### config.mk
export PLATFORM = asap7
export DESIGN_NAME = seq_mul16
export DESIGN_NICKNAME = d
export VERILOG_FILES = /design/src/rtl/seq_mul16.sv
export SDC_FILE = /design/constraint.sdc
export NUM_CORES = 1
export LEC_CHECK = 0
export BUFFER_PORTS_ARGS = -buffer_cell BUFx2_ASAP7_75t_R
export CELL_PAD_IN_SITES_DETAIL_PLACEMENT = 1
export CELL_PAD_IN_SITES_GLOBAL_PLACEMENT = 1
export CORE_AREA = 0.5 0.5 13.3 13.5
export CORNER = BC
export DETAILED_ROUTE_END_ITERATION = 6
export DIE_AREA = 0 0 13.8 14
export PLACE_DENSITY = 0.89
export SETUP_SLACK_MARGIN = 30.0
export SLEW_MARGIN = 10
export SYNTH_ARGS = -nofsm -noshare
export SYNTH_HDL_FRONTEND = slang
export SYNTH_SLANG_ARGS = --single-unit
### constraint.sdc
# times in ps, capacitances in fF
create_clock -name clk -period 280 [get_ports clk]
set_clock_uncertainty 20 [all_clocks]
set_input_delay 70 -clock clk [delete_from_list [all_inputs] [get_ports clk]]
set_output_delay 70 -clock clk [all_outputs]
set_load 5 [all_outputs]
### src/rtl/seq_mul16.sv
// Radix-2 shift-add multiplier: one partial-product add per clock, 16 iterations.
// Optional SEQ_MUL16_SIGNED_EN adds i_signed for two's-complement operands.
module seq_mul16 #(
    parameter int WIDTH = 16
) (
    input  logic                 clk,
    input  logic                 reset,
`ifdef SEQ_MUL16_SIGNED_EN
    input  logic                 i_signed,
`endif
    input  logic                 i_start,
    input  logic [WIDTH-1:0]     i_a,
    input  logic [WIDTH-1:0]     i_b,
    output logic                 o_busy,
    output logic                 o_done,
    output logic [2*WIDTH-1:0]   o_result
);

    localparam int CW = $clog2(WIDTH);

    typedef enum logic [1:0] {
        S_IDLE = 2'd0,
        S_MUL  = 2'd1,
        S_DONE = 2'd2
    } state_t;

    state_t               r_state;
    logic [WIDTH-1:0]     r_m;
    logic [2*WIDTH-1:0]   r_p;
    logic [CW-1:0]        r_cnt;
    logic                 r_busy;
    logic                 r_done;
    logic [2*WIDTH-1:0]   r_result;

    logic                 w_accept;
    logic [WIDTH:0]       w_sum;
    logic [2*WIDTH-1:0]   w_shift;
    logic [2*WIDTH-1:0]   w_final;
    logic [WIDTH-1:0]     w_load_m;
    logic [WIDTH-1:0]     w_load_b;

    assign w_accept = i_start && ((r_state == S_IDLE) || (r_state == S_DONE));

    // Upper half plus multiplicand; carry-out lands in the new MSB so nothing is lost.
    assign w_sum   = {1'b0, r_p[2*WIDTH-1:WIDTH]} + {1'b0, r_m};
    assign w_shift = r_p[0] ? {w_sum, r_p[WIDTH-1:1]} : {1'b0, r_p[2*WIDTH-1:1]};

`ifdef SEQ_MUL16_SIGNED_EN
    logic r_neg;
    logic w_load_neg;

    // Magnitude as unsigned: -(0x8000) stays 0x8000, which is the correct magnitude.
    assign w_load_m   = (i_signed && i_a[WIDTH-1]) ? (-i_a) : i_a;
    assign w_load_b   = (i_signed && i_b[WIDTH-1]) ? (-i_b) : i_b;
    assign w_load_neg = i_signed && (i_a[WIDTH-1] ^ i_b[WIDTH-1]);
    assign w_final    = r_neg ? (-w_shift) : w_shift;

    always_ff @(posedge clk or posedge reset) begin
        if (reset) begin
            r_neg <= 1'b0;
        end else if (w_accept) begin
            r_neg <= w_load_neg;
        end
    end
`else
    assign w_load_m = i_a;
    assign w_load_b = i_b;
    assign w_final  = w_shift;
`endif

    always_ff @(posedge clk or posedge reset) begin
        if (reset) begin
            r_state  <= S_IDLE;
            r_m      <= '0;
            r_p      <= '0;
            r_cnt    <= '0;
            r_busy   <= 1'b0;
            r_done   <= 1'b0;
            r_result <= '0;
        end else begin
            case (r_state)
                S_IDLE, S_DONE: begin
                    if (w_accept) begin
                        r_m     <= w_load_m;
                        r_p     <= {{WIDTH{1'b0}}, w_load_b};
                        r_cnt   <= '0;
                        r_state <= S_MUL;
                        r_busy  <= 1'b1;
                        r_done  <= 1'b0;
                    end else begin
                        r_state <= S_IDLE;
                        r_busy  <= 1'b0;
                        r_done  <= 1'b0;
                    end
                end
                S_MUL: begin
                    r_p   <= w_shift;
                    r_cnt <= r_cnt + 1'b1;
                    if (r_cnt == CW'(WIDTH - 1)) begin
                        r_result <= w_final;
                        r_state  <= S_DONE;
                        r_busy   <= 1'b0;
                        r_done   <= 1'b1;
                    end
                end
                default: begin
                    r_state <= S_IDLE;
                    r_busy  <= 1'b0;
                    r_done  <= 1'b0;
                end
            endcase
        end
    end

    assign o_busy   = r_busy;
    assign o_done   = r_done;
    assign o_result = r_result;

endmodule

==> summary.md, run 1 <==
| Metric | Value |
|---|---|
| Status | `finished clean` |
| Clk buf depth | `2` |
| Cell-internal power | `2.302 mW` |
| Starting Density | `46.38%` |
| Clk pwr share | `7.3%` |
| CTS buffer count | `9` |
| ANT cells | `0` |
| Filler Cells Inserted | `1168` |
| Synthesized flop and latch total | `86` |
| Compound-cell area share of the yosys netlist | `23.70%` |
| Leakage power figure | `48.36 nW` |
| Largest family of logic cells by synthesized area | `compound AO/OA/AOI/OAI gates` |
| Worst EP required | `305 ps` |
| Unique masters post-synth | `36` |
| Post-synthesis xor/xnor area fraction | `6.928%` |
| Flop pwr share | `25.7%` |
| Share of layout cells above drive strength 1 | `40.55%` |
| First-pass GRT wire length | `2788 um` |
| Iteration-0 DRC Markers | `143` |
| CTS Root Cell | `BUFx4` |
| WS Path Type | `reg2reg` |
| Worst Tran Pin Value | `90.99 ps` |
| Logic pwr share | `67.0%` |
| Slew margin rel. | `71.57%` |
| Syn_area_per_cell | `0.1426 um^2` |
| Sequential area share after synthesis | `42.56%` |
| RePlAce Congestion | `0.5930` |
| Kind of cell adding the most delay to the critical path | `adder cells` |
| Remaining Overflow, GRT | `0` |
| Post-Syn Instances | `537` |
| Die Ht | `14 um` |
| Die Wd | `13.80 um` |
| Final hold vios | `0` |
| Post-Route WL | `1774 um` |
| All-Layer GR Usage | `11.37%` |
| Placed Area | `87.92 um^2` |
| Routed Antenna Nets | `0` |
| Min Clock Period, post-route | `271.6 ps` |
| Vias in the first global route | `5584` |
| Sw frac | `43.10%` |
| Post-route cell area | `92.04 um^2` |
| Die area | `193.2 um^2` |
| Final number of setup-violating endpoints | `0` |
| Post-synthesis cell area | `76.60 um^2` |
| Element type at the critical path start | `flip-flop` |
| CTS tree | `done` |
| Simple-gate share of the synthesized area | `17.00%` |
| Routed wl M3 | `944 um` |
| Ys Warns | `1` |
| WL M2 | `618 um` |
| Power Density | `43960 mW/mm^2` |
| Fmax | `3682 MHz` |
| Wirelength per Cell | `2.161 um` |
| RSZ-0062 raised after global routing | `yes` |
| Hold crit path type | `in2reg` |
| Final net count | `756` |
| Worst Hold Launch | `i_a[6]` |
| R2R Path Start | `r_p[16]` |
| Critical path arrival | `296 ps` |
| Clock H-tree levels | `3` |
| CP max stage cell | `DFFASRHQNx1` |
| Clk sinks | `86` |
| Global Route M4 Usage | `2.240%` |
| TritonRoute pass-1 iters | `4` |
| Row cnt | `48` |
| Clock transition at the registers of the reported paths | `21 ps` |
| Top Ports | `69` |
| Core Footprint | `165.2 um^2` |
| Via density | `6.876` |
| Routed M4 length | `150 um` |
| Dpl hpwl | `1281 um` |
| Fin crit share | `97.00%` |
| Switch Pwr | `1.744 mW` |
| Area Overhead vs Synth | `20.16%` |
| Routed via count | `5645` |
| IR drop worst, VDD | `8.327 mV` |
| Largest net degree at the start of global routing | `33` |
| Final max-slew violation count | `0` |
| Setup Total Neg Slack | `0 ps` |
| M2 Use GR | `25.42%` |
| Clock Latency Late Sink | `49 ps` |
| PortBufs | `68` |
| Cell Chain, Critical Path | `NOR2x1, FAx1, MAJx2, MAJx2, OA21x2, BUFx6f, OA21x2, XNOR2x2, OR3x1, AO31x2` |
| CP peak stage delay | `47 ps` |
| CP startpoint | `r_p[16]` |
| DRC | `0` |
| CP endpoint kind | `flip-flop` |
| GRT busiest layer | `M2` |
| M3 GRT Util | `24.59%` |
| Critical path buffers and inverters | `1` |
| Adder-cell share of the synthesized area | `2.151%` |
| Max_cap viols | `0` |
| Crit-path max FO | `4` |
-- power by group through the flow --
stage / sequential (mW) / clock (mW) / combinational [mW]
2_1_floorplan: 1.02 / 0 / 2.22
3_3_place_gp: 1.06 / 0 / 2.47
3_5_place_dp: 1.07 / 0 / 2.52
4_1_cts: 1.05 / 0.295 / 2.60
5_1_grt: 1.06 / 0.309 / 2.80
6_report: 1.04 / 0.295 / 2.71
-- cells in the mapped netlist --
cell         count  area [um^2]
AOI211x1         1       0.1750
AO32x1          16        1.866
AND3x1           9       0.7873
OA222x2          1       0.1750
OA211x2         13        1.516
NAND2x2          2       0.2916
AO21x1          31        2.712
FAx1             1       0.2041
BUFx6f           4       0.5832
OAI21x1         10        1.166
OR3x1           20        1.750
OR2x6            1       0.1750
BUFx2           26        1.895
OR2x2           18        1.575
TIEHIx1          1      0.04374
OR3x2            1       0.1021
OAI22x1         12        1.750
AND2x2          18        1.575
XNOR2x2         15        2.406
AND4x1           3       0.3062
AO221x1          3       0.4374
NAND3x1          2       0.3208
BUFx3            4       0.3499
INVx3            1      0.07290
OR4x1            3       0.3062
NAND2x1         53        4.636
NOR2x1          10       0.8748
MAJx2           11        1.443
XNOR2x1          1       0.1750
AOI21x1         19        2.216
AO31x2           4       0.9331
OA21x2          51        5.205
XOR2x2          17        2.726
INVx1           67        2.931
NOR3x1           2       0.3208
DFFASRHQNx1     86        32.60
-- registers in the layout, indices dropped and copies added (netlist names) --
| name | cells |
|---|---|
| r_state | 1 |
| r_p | 32 |
| r_cnt | 4 |
| r_m | 16 |
| o_result | 32 |
| o_done | 1 |
-- stage by stage --
stage | total power, mW | hold WS [ps] | instances | util [%] | worst slack, ps
finish | 4.046 | 12.42 | 821 | 55.73 | 8.393
floorplan | 3.239 | 16.87 | 622 | - | 9.739
global route | 4.171 | 9.125 | 821 | 55.73 | 2.523
global placement | 3.529 | 18.04 | 781 | 53.23 | 7.984
detailed placement | 3.589 | 18.63 | 781 | 53.23 | 2.121
CTS | 3.945 | 10.77 | 808 | 54.90 | 9.631
-- cell families after synthesis --
group,count (synthesis)
compound gates,161
buf+inv,102
other cells,1
fa+ha+maj,12
simple gates,142
xor+xnor,33
flops,86
-- placed cells by master, fill, tap and decap left out, drive strengths merged --
master,n
NOR3,2
XOR2,17
AND3,9
INV,73
AND4,3
OAI22,12
OA222,1
NOR2,10
NAND2,55
MAJ,11
OAI21,10
AOI211,1
AND2,18
OR2,19
DFFASRHQN,86
TIEHI,86
XNOR2,16
OR4,3
BUF,132
NAND3,2
OA211,13
AO32,16
OA21,51
AO221,3
FA,1
OR3,21
AO31,4
AO21,31
AOI21,19
-- worst paths after layout --
| path | endpoint | slack [ps] | depth (start not counted) |
|---|---|---|---|
| setup / recovery | r_p[25] | 8 | 10 |
| hold / removal | r_m[6] | 12 | 2 |
| setup reg to reg | r_p[25] | 8 | 10 |
| hold reg to reg | o_result[15] | 19 | 1 |
| max in group asynchronous | r_p[26] | 158 | 3 |
| min in group asynchronous | o_result[9] | 14 | 2 |
-- what timing repair did --
action / in CTS / in global routing
setup buffers: 11 / 13
hold buffers: 0 / 0
setup endpoints to repair: 23 / 27
pin swaps: 18 / 16
gates resized for setup: 4 / 5
gates cloned: 0 / 0
-- layer usage --
layer	share of wire, %	vias up
M1	-	2077
M2	35	3182
M3	53	326
M4	8.5	60
M5	3.4	0
M6	0	0
M7	0	-
-- cell type report --
class | count | area, um^2 | share of cell area (%)
clock buffer | 11 | 1.225 | 1.331
clock inverter | 5 | 0.4811 | 0.5227
inverter | 68 | 3.047 | 3.311
multi-input combinational | 348 | 38.14 | 41.44
sequential | 86 | 32.60 | 35.42
tap | 96 | 2.799 | 3.041
tie | 86 | 3.762 | 4.087
timing repair buffer | 121 | 9.987 | 10.85
-- worst register-to-register path, stage delays in order (launching register included) --
cell,delay (ps)
DFFASRHQNx1,47
NOR2x1,15
FAx1,24
MAJx2,22
MAJx2,21
OA21x2,20
BUFx6f,13
OA21x2,19
XNOR2x2,28
OR3x1,23
AO31x2,15
Note: power is estimated with default switching activity, not from simulation.
==> inputs of run 2 (changes only) <==
--- a/config.mk
+++ b/config.mk
@@ -12,6 +12,7 @@
 export CORNER = BC
 export DETAILED_ROUTE_END_ITERATION = 6
 export DIE_AREA = 0 0 13.8 14
+export MAX_ROUTING_LAYER = M5
 export PLACE_DENSITY = 0.89
 export SETUP_SLACK_MARGIN = 30.0
 export SLEW_MARGIN = 10
==> run 2 against run 1 <==
Routed wire length shrank 0.96%. Critical path depth shrank 1. Final cell count shrank 0.97%. Combinational power shrank 2%. Clock power grew 8.8%. Clock-buffer cell count grew 2. Non-clock buffer count shrank 8. Global-route usage grew 3.2 points. First-iteration DRC count shrank 17%. Sequential power is essentially flat. Total power shrank 0.67%. Sequential cell count is the same. Critical endpoint is now r_p[27].
==> summary.md, run 2 (same netlist as run 1, synthesis figures left out) <==
| Metric | Value |
|---|---|
| Fmax | `3674 MHz` |
| CP peak stage delay | `48 ps` |
| Leakage power figure | `48.03 nW` |
| CTS buffer count | `9` |
| All-Layer GR Usage | `14.61%` |
| Starting Density | `46.38%` |
| Cell Chain, Critical Path | `NOR2x1, FAx1, MAJx2, MAJx2, OA21x2, OA211x2, OR4x1, XNOR2x1, OAI22x1` |
| Vias in the first global route | `5514` |
| Wirelength per Cell | `2.161 um` |
| Iteration-0 DRC Markers | `118` |
| Clock transition at the registers of the reported paths | `19 ps` |
| Dpl hpwl | `1288 um` |
| Element type at the critical path start | `flip-flop` |
| Area Overhead vs Synth | `19.45%` |
| Critical path arrival | `286 ps` |
| PortBufs | `68` |
| CTS tree | `done` |
| Worst EP required | `294 ps` |
| Filler Cells Inserted | `1143` |
| Final number of setup-violating endpoints | `0` |
| Fin crit share | `97.21%` |
| RePlAce Congestion | `0.6255` |
| Routed Antenna Nets | `0` |
| Post-route cell area | `91.50 um^2` |
| Remaining Overflow, GRT | `0` |
| CTS Hold Bufs | `0` |
| Placed Area | `87.92 um^2` |
| Final max-slew violation count | `0` |
| IR drop worst, VDD | `8.845 mV` |
| Clock Latency Late Sink | `49 ps` |
| CTS Root Cell | `BUFx4` |
| WS Path Type | `reg2reg` |
| Clock H-tree levels | `3` |
| First-pass GRT wire length | `2743 um` |
| Clk sinks | `86` |
| Worst Tran Pin Value | `94.11 ps` |
| Min Clock Period, post-route | `272.2 ps` |
| ANT cells | `0` |
| Top Ports | `69` |
| Routed wl M3 | `901 um` |
| Slew margin rel. | `70.59%` |
| CP max stage cell | `DFFASRHQNx1` |
| Kind of cell adding the most delay to the critical path | `adder cells` |
| Most frequent CP cell | `MAJx2` |
| CP endpoint kind | `flip-flop` |
| Core Footprint | `165.2 um^2` |
| Power Density | `43920 mW/mm^2` |
| DRC | `0` |
| Routed M4 length | `141 um` |
| Die Wd | `13.80 um` |
| Status | `finished clean` |
| Largest net degree at the start of global routing | `33` |
| Critical path buffers and inverters | `0` |
| Hold crit path type | `in2reg` |
| Final hold vios | `0` |
| Most frequent cells in the layout | `DFFASRHQNx1 (86), TIEHIx1 (86), BUFx2 (67)` |
| Routed via count | `5683` |
| Post-Route WL | `1757 um` |
| Clk buf depth | `2` |
| Row cnt | `48` |
| Via density | `6.990` |
| WL M2 | `655 um` |
| Share of layout cells above drive strength 1 | `39.89%` |
| RSZ-0062 raised after global routing | `yes` |
| TritonRoute pass-1 iters | `4` |
| Setup Total Neg Slack | `0 ps` |
| Crit-path max FO | `5` |
| Final net count | `748` |
| Die area | `193.2 um^2` |
| Die Ht | `14 um` |
| Max_cap viols | `0` |
[run 2: layer usage]
layer	GRT usage [%]	part of all wire [%]
M4	1.731	8.0
M3	24.02	51
M6	-	0
M5	3.398	3.4
M2	25.58	37
M7	-	0
[run 2: stage by stage]
stage / hold WS, ps / std cells / worst slack, ps / util (%) / power (mW)
after floorplan: 16.87 / 622 / 9.739 / - / 3.239
after global placement: 18.05 / 781 / 7.906 / 53.23 / 3.529
after detailed placement: 18.89 / 781 / 3.811 / 53.23 / 3.591
after CTS: 11.13 / 808 / 9.375 / 55.09 / 3.973
after global routing: 9.774 / 813 / 4.112 / 55.40 / 4.137
final: 13.33 / 813 / 7.800 / 55.40 / 4.019
[run 2: power by group]
part | switching [mW] | total, mW | internal [mW]
combinational | 1.34 | 2.65 | 1.32
sequential | 0.217 | 1.05 | 0.829
clock | 0.165 | 0.321 | 0.156
total | 1.72 | 4.02 | 2.30
[run 2: final timing paths]
path	start	end	slack (ps)	cells after the start
max in group asynchronous	reset	r_p[26]	154	3
max reg2reg	r_m[0]	r_p[27]	8	9
max	r_m[0]	r_p[27]	8	9
min	i_a[6]	r_m[6]	13	2
min reg2reg	o_result[15]	o_result[15]	19	1
min in group asynchronous	reset	r_p[11]	18	2
[run 2: worst reg2reg max path: stages, from the launching register on]
cell and delay, ps:
DFFASRHQNx1 48, NOR2x1 16, FAx1 20, MAJx2 25, MAJx2 23, OA21x2 24, OA211x2 24, OR4x1 27
XNOR2x1 20, OAI22x1 12
[run 2: layout make-up]
class	count	area [um^2]	share of cell area (%)
Multi-Input combinational cell	348	38.14	41.68
Sequential cell	86	32.60	35.63
Timing Repair Buffer	113	9.200	10.05
Tie cell	86	3.762	4.111
Inverter	68	3.047	3.330
Tap cell	96	2.799	3.059
Clock buffer	13	1.677	1.832
Clock inverter	3	0.2770	0.3027
[run 2: what timing repair did]
action                     in CTS  in global routing
resized for setup               4                  3
pin swaps                      15                 10
setup buffers                  11                  5
setup endpoints to repair      22                 28
==> inputs of run 3 (changes only) <==
--- a/config.mk
+++ b/config.mk
@@ -12,7 +12,7 @@
 export CORNER = BC
 export DETAILED_ROUTE_END_ITERATION = 6
 export DIE_AREA = 0 0 13.8 14
-export MAX_ROUTING_LAYER = M5
+export GPL_TIMING_DRIVEN = 0
 export PLACE_DENSITY = 0.89
 export SETUP_SLACK_MARGIN = 30.0
 export SLEW_MARGIN = 10
==> run 3 against run 2 <==
First-iteration DRC count rose by 46%. Final cell count rose by 3.1%. Worst hold slack got worse by 4.7 ps. Critical path type unchanged. Highest routed layer unchanged.
==> summary.md, run 3 (same netlist as run 1, synthesis figures left out) <==
| Metric | Value |
|---|---|
| Status | `finished clean` |
| Final number of setup-violating endpoints | `0` |
| Worst Tran Pin Value | `61.83 ps` |
| Routed via count | `5847` |
| Die area | `193.2 um^2` |
| CTS Hold Bufs | `0` |
| PortBufs | `68` |
| Final hold vios | `0` |
| Most frequent cells in the layout | `BUFx2 (93), DFFASRHQNx1 (86), TIEHIx1 (86)` |
| Routed M4 length | `153 um` |
| WL M2 | `656 um` |
| Clock transition at the registers of the reported paths | `21 ps` |
| DRC | `0` |
| Leakage power figure | `50.80 nW` |
| Die Ht | `14 um` |
| FF-to-FF setup slack | `1 ps` |
| IR drop worst, VDD | `9.320 mV` |
| Critical path arrival | `293 ps` |
| CTS tree | `done` |
| Max_cap viols | `0` |
| Clk buf depth | `2` |
| TritonRoute pass-1 iters | `4` |
| Top Ports | `69` |
| RSZ-0062 raised after global routing | `yes` |
| Min Clock Period, post-route | `278.9 ps` |
| Clock Latency Late Sink | `50 ps` |
| Crit-path max FO | `5` |
| CTS buffer count | `9` |
| Post-Place Cells | `788` |
| Routed Antenna Nets | `0` |
| Share of layout cells above drive strength 1 | `41.91%` |
| RePlAce Congestion | `0.5769` |
| Post-Route WL | `1861 um` |
| Commonest non-fill, non-tap cell in the layout | `BUFx2` |
| Placed Area | `88.73 um^2` |
| ANT cells | `0` |
| Row cnt | `48` |
| Fin crit share | `99.59%` |
| Cell Chain, Critical Path | `NOR2x1, FAx1, MAJx2, MAJx2, OA21x2, BUFx3, XOR2x2, NAND2x1, XNOR2x2, OAI22x1` |
| Vias in the first global route | `5423` |
| Fmax | `3586 MHz` |
| Remaining Overflow, GRT | `0` |
| CP max stage cell | `DFFASRHQNx1` |
| Wirelength per Cell | `2.221 um` |
| Routed wl M3 | `998 um` |
| Post-route cell area | `94.43 um^2` |
| Area Overhead vs Synth | `23.28%` |
| Dpl hpwl | `1332 um` |
| CTS Root Cell | `BUFx4` |
| Core Footprint | `165.2 um^2` |
| Final net count | `773` |
| Layout Cells excl Fill | `838` |
| Worst EP required | `294 ps` |
| Starting Density | `46.38%` |
| CP endpoint kind | `flip-flop` |
| Power Density | `43480 mW/mm^2` |
| Final max-slew violation count | `0` |
| Iteration-0 DRC Markers | `172` |
| Kind of cell adding the most delay to the critical path | `adder cells` |
| Hold crit path type | `in2async` |
| WS Path Type | `reg2reg` |
| Clk sinks | `86` |
| CP peak stage delay | `49 ps` |
| Slew margin rel. | `80.68%` |
| Most frequent CP cell | `MAJx2` |
| First-pass GRT wire length | `2826 um` |
| All-Layer GR Usage | `11.63%` |
| Critical path buffers and inverters | `1` |
| Die Wd | `13.80 um` |
| Largest net degree at the start of global routing | `39` |
| Element type at the critical path start | `flip-flop` |
| Via density | `6.977` |
| Clock H-tree levels | `3` |
## run 3: path summary, 6_finish.rpt
path | cells after the start | start | end
setup / recovery | 10 | r_p[16] | r_p[21]
hold / removal | 2 | reset | o_result[5]
setup reg to reg | 10 | r_p[16] | r_p[21]
hold reg to reg | 1 | o_result[15] | o_result[15]
max in group asynchronous | 3 | reset | o_result[22]
min in group clk | 2 | i_a[0] | r_m[0]
## run 3: layer usage
layer	part of all wire [%]	vias up	GRT usage, %
M6	0	0	0
M4	8.2	58	1.955
M1	-	2111	-
M7	0	-	0
M5	2.8	0	3.290
M2	35	3318	26.66
M3	54	360	24.80
## run 3: what timing repair did
action                     4_1_cts  5_1_grt
gates cloned                     0        1
setup buffers                   16       17
pin swaps                       21       16
gates resized for setup          8       11
setup endpoints to repair       42       43
## run 3: power by group
part | switching, mW | total [mW] | internal, mW
sequential | 0.198 | 1.03 | 0.829
combinational | 1.40 | 2.79 | 1.39
clock | 0.169 | 0.292 | 0.123
total | 1.76 | 4.11 | 2.34
## run 3: area by class of cell
| type | instances | area (um^2) |
|---|---|---|
| sequential | 86 | 32.60 |
| tie | 86 | 3.762 |
| clock inverter | 4 | 0.5686 |
| timing repair buffer | 104 | 8.879 |
| inverter | 68 | 3.076 |
| buffer | 34 | 3.281 |
| tap | 96 | 2.799 |
| clock buffer | 12 | 1.341 |
| fill | 1170 | 70.73 |
| multi-input combinational | 348 | 38.13 |
## run 3: per-stage QoR
stage / setup slack (ps) / hold slack (ps) / setup TNS, ps / total power [mW] / utilization, %
floorplan: 9.739 / 16.87 / 0 / 3.239 / -
global placement: -19.35 / 18.06 / -1217 / 3.534 / 53.33
detailed placement: -6.754 / 18.36 / -11.04 / 3.587 / 53.73
CTS: 7.991 / 8.095 / 0 / 3.988 / 55.91
global route: -4.920 / 6.616 / -9.632 / 4.225 / 57.18
finish: 1.142 / 8.664 / 0 / 4.106 / 57.18
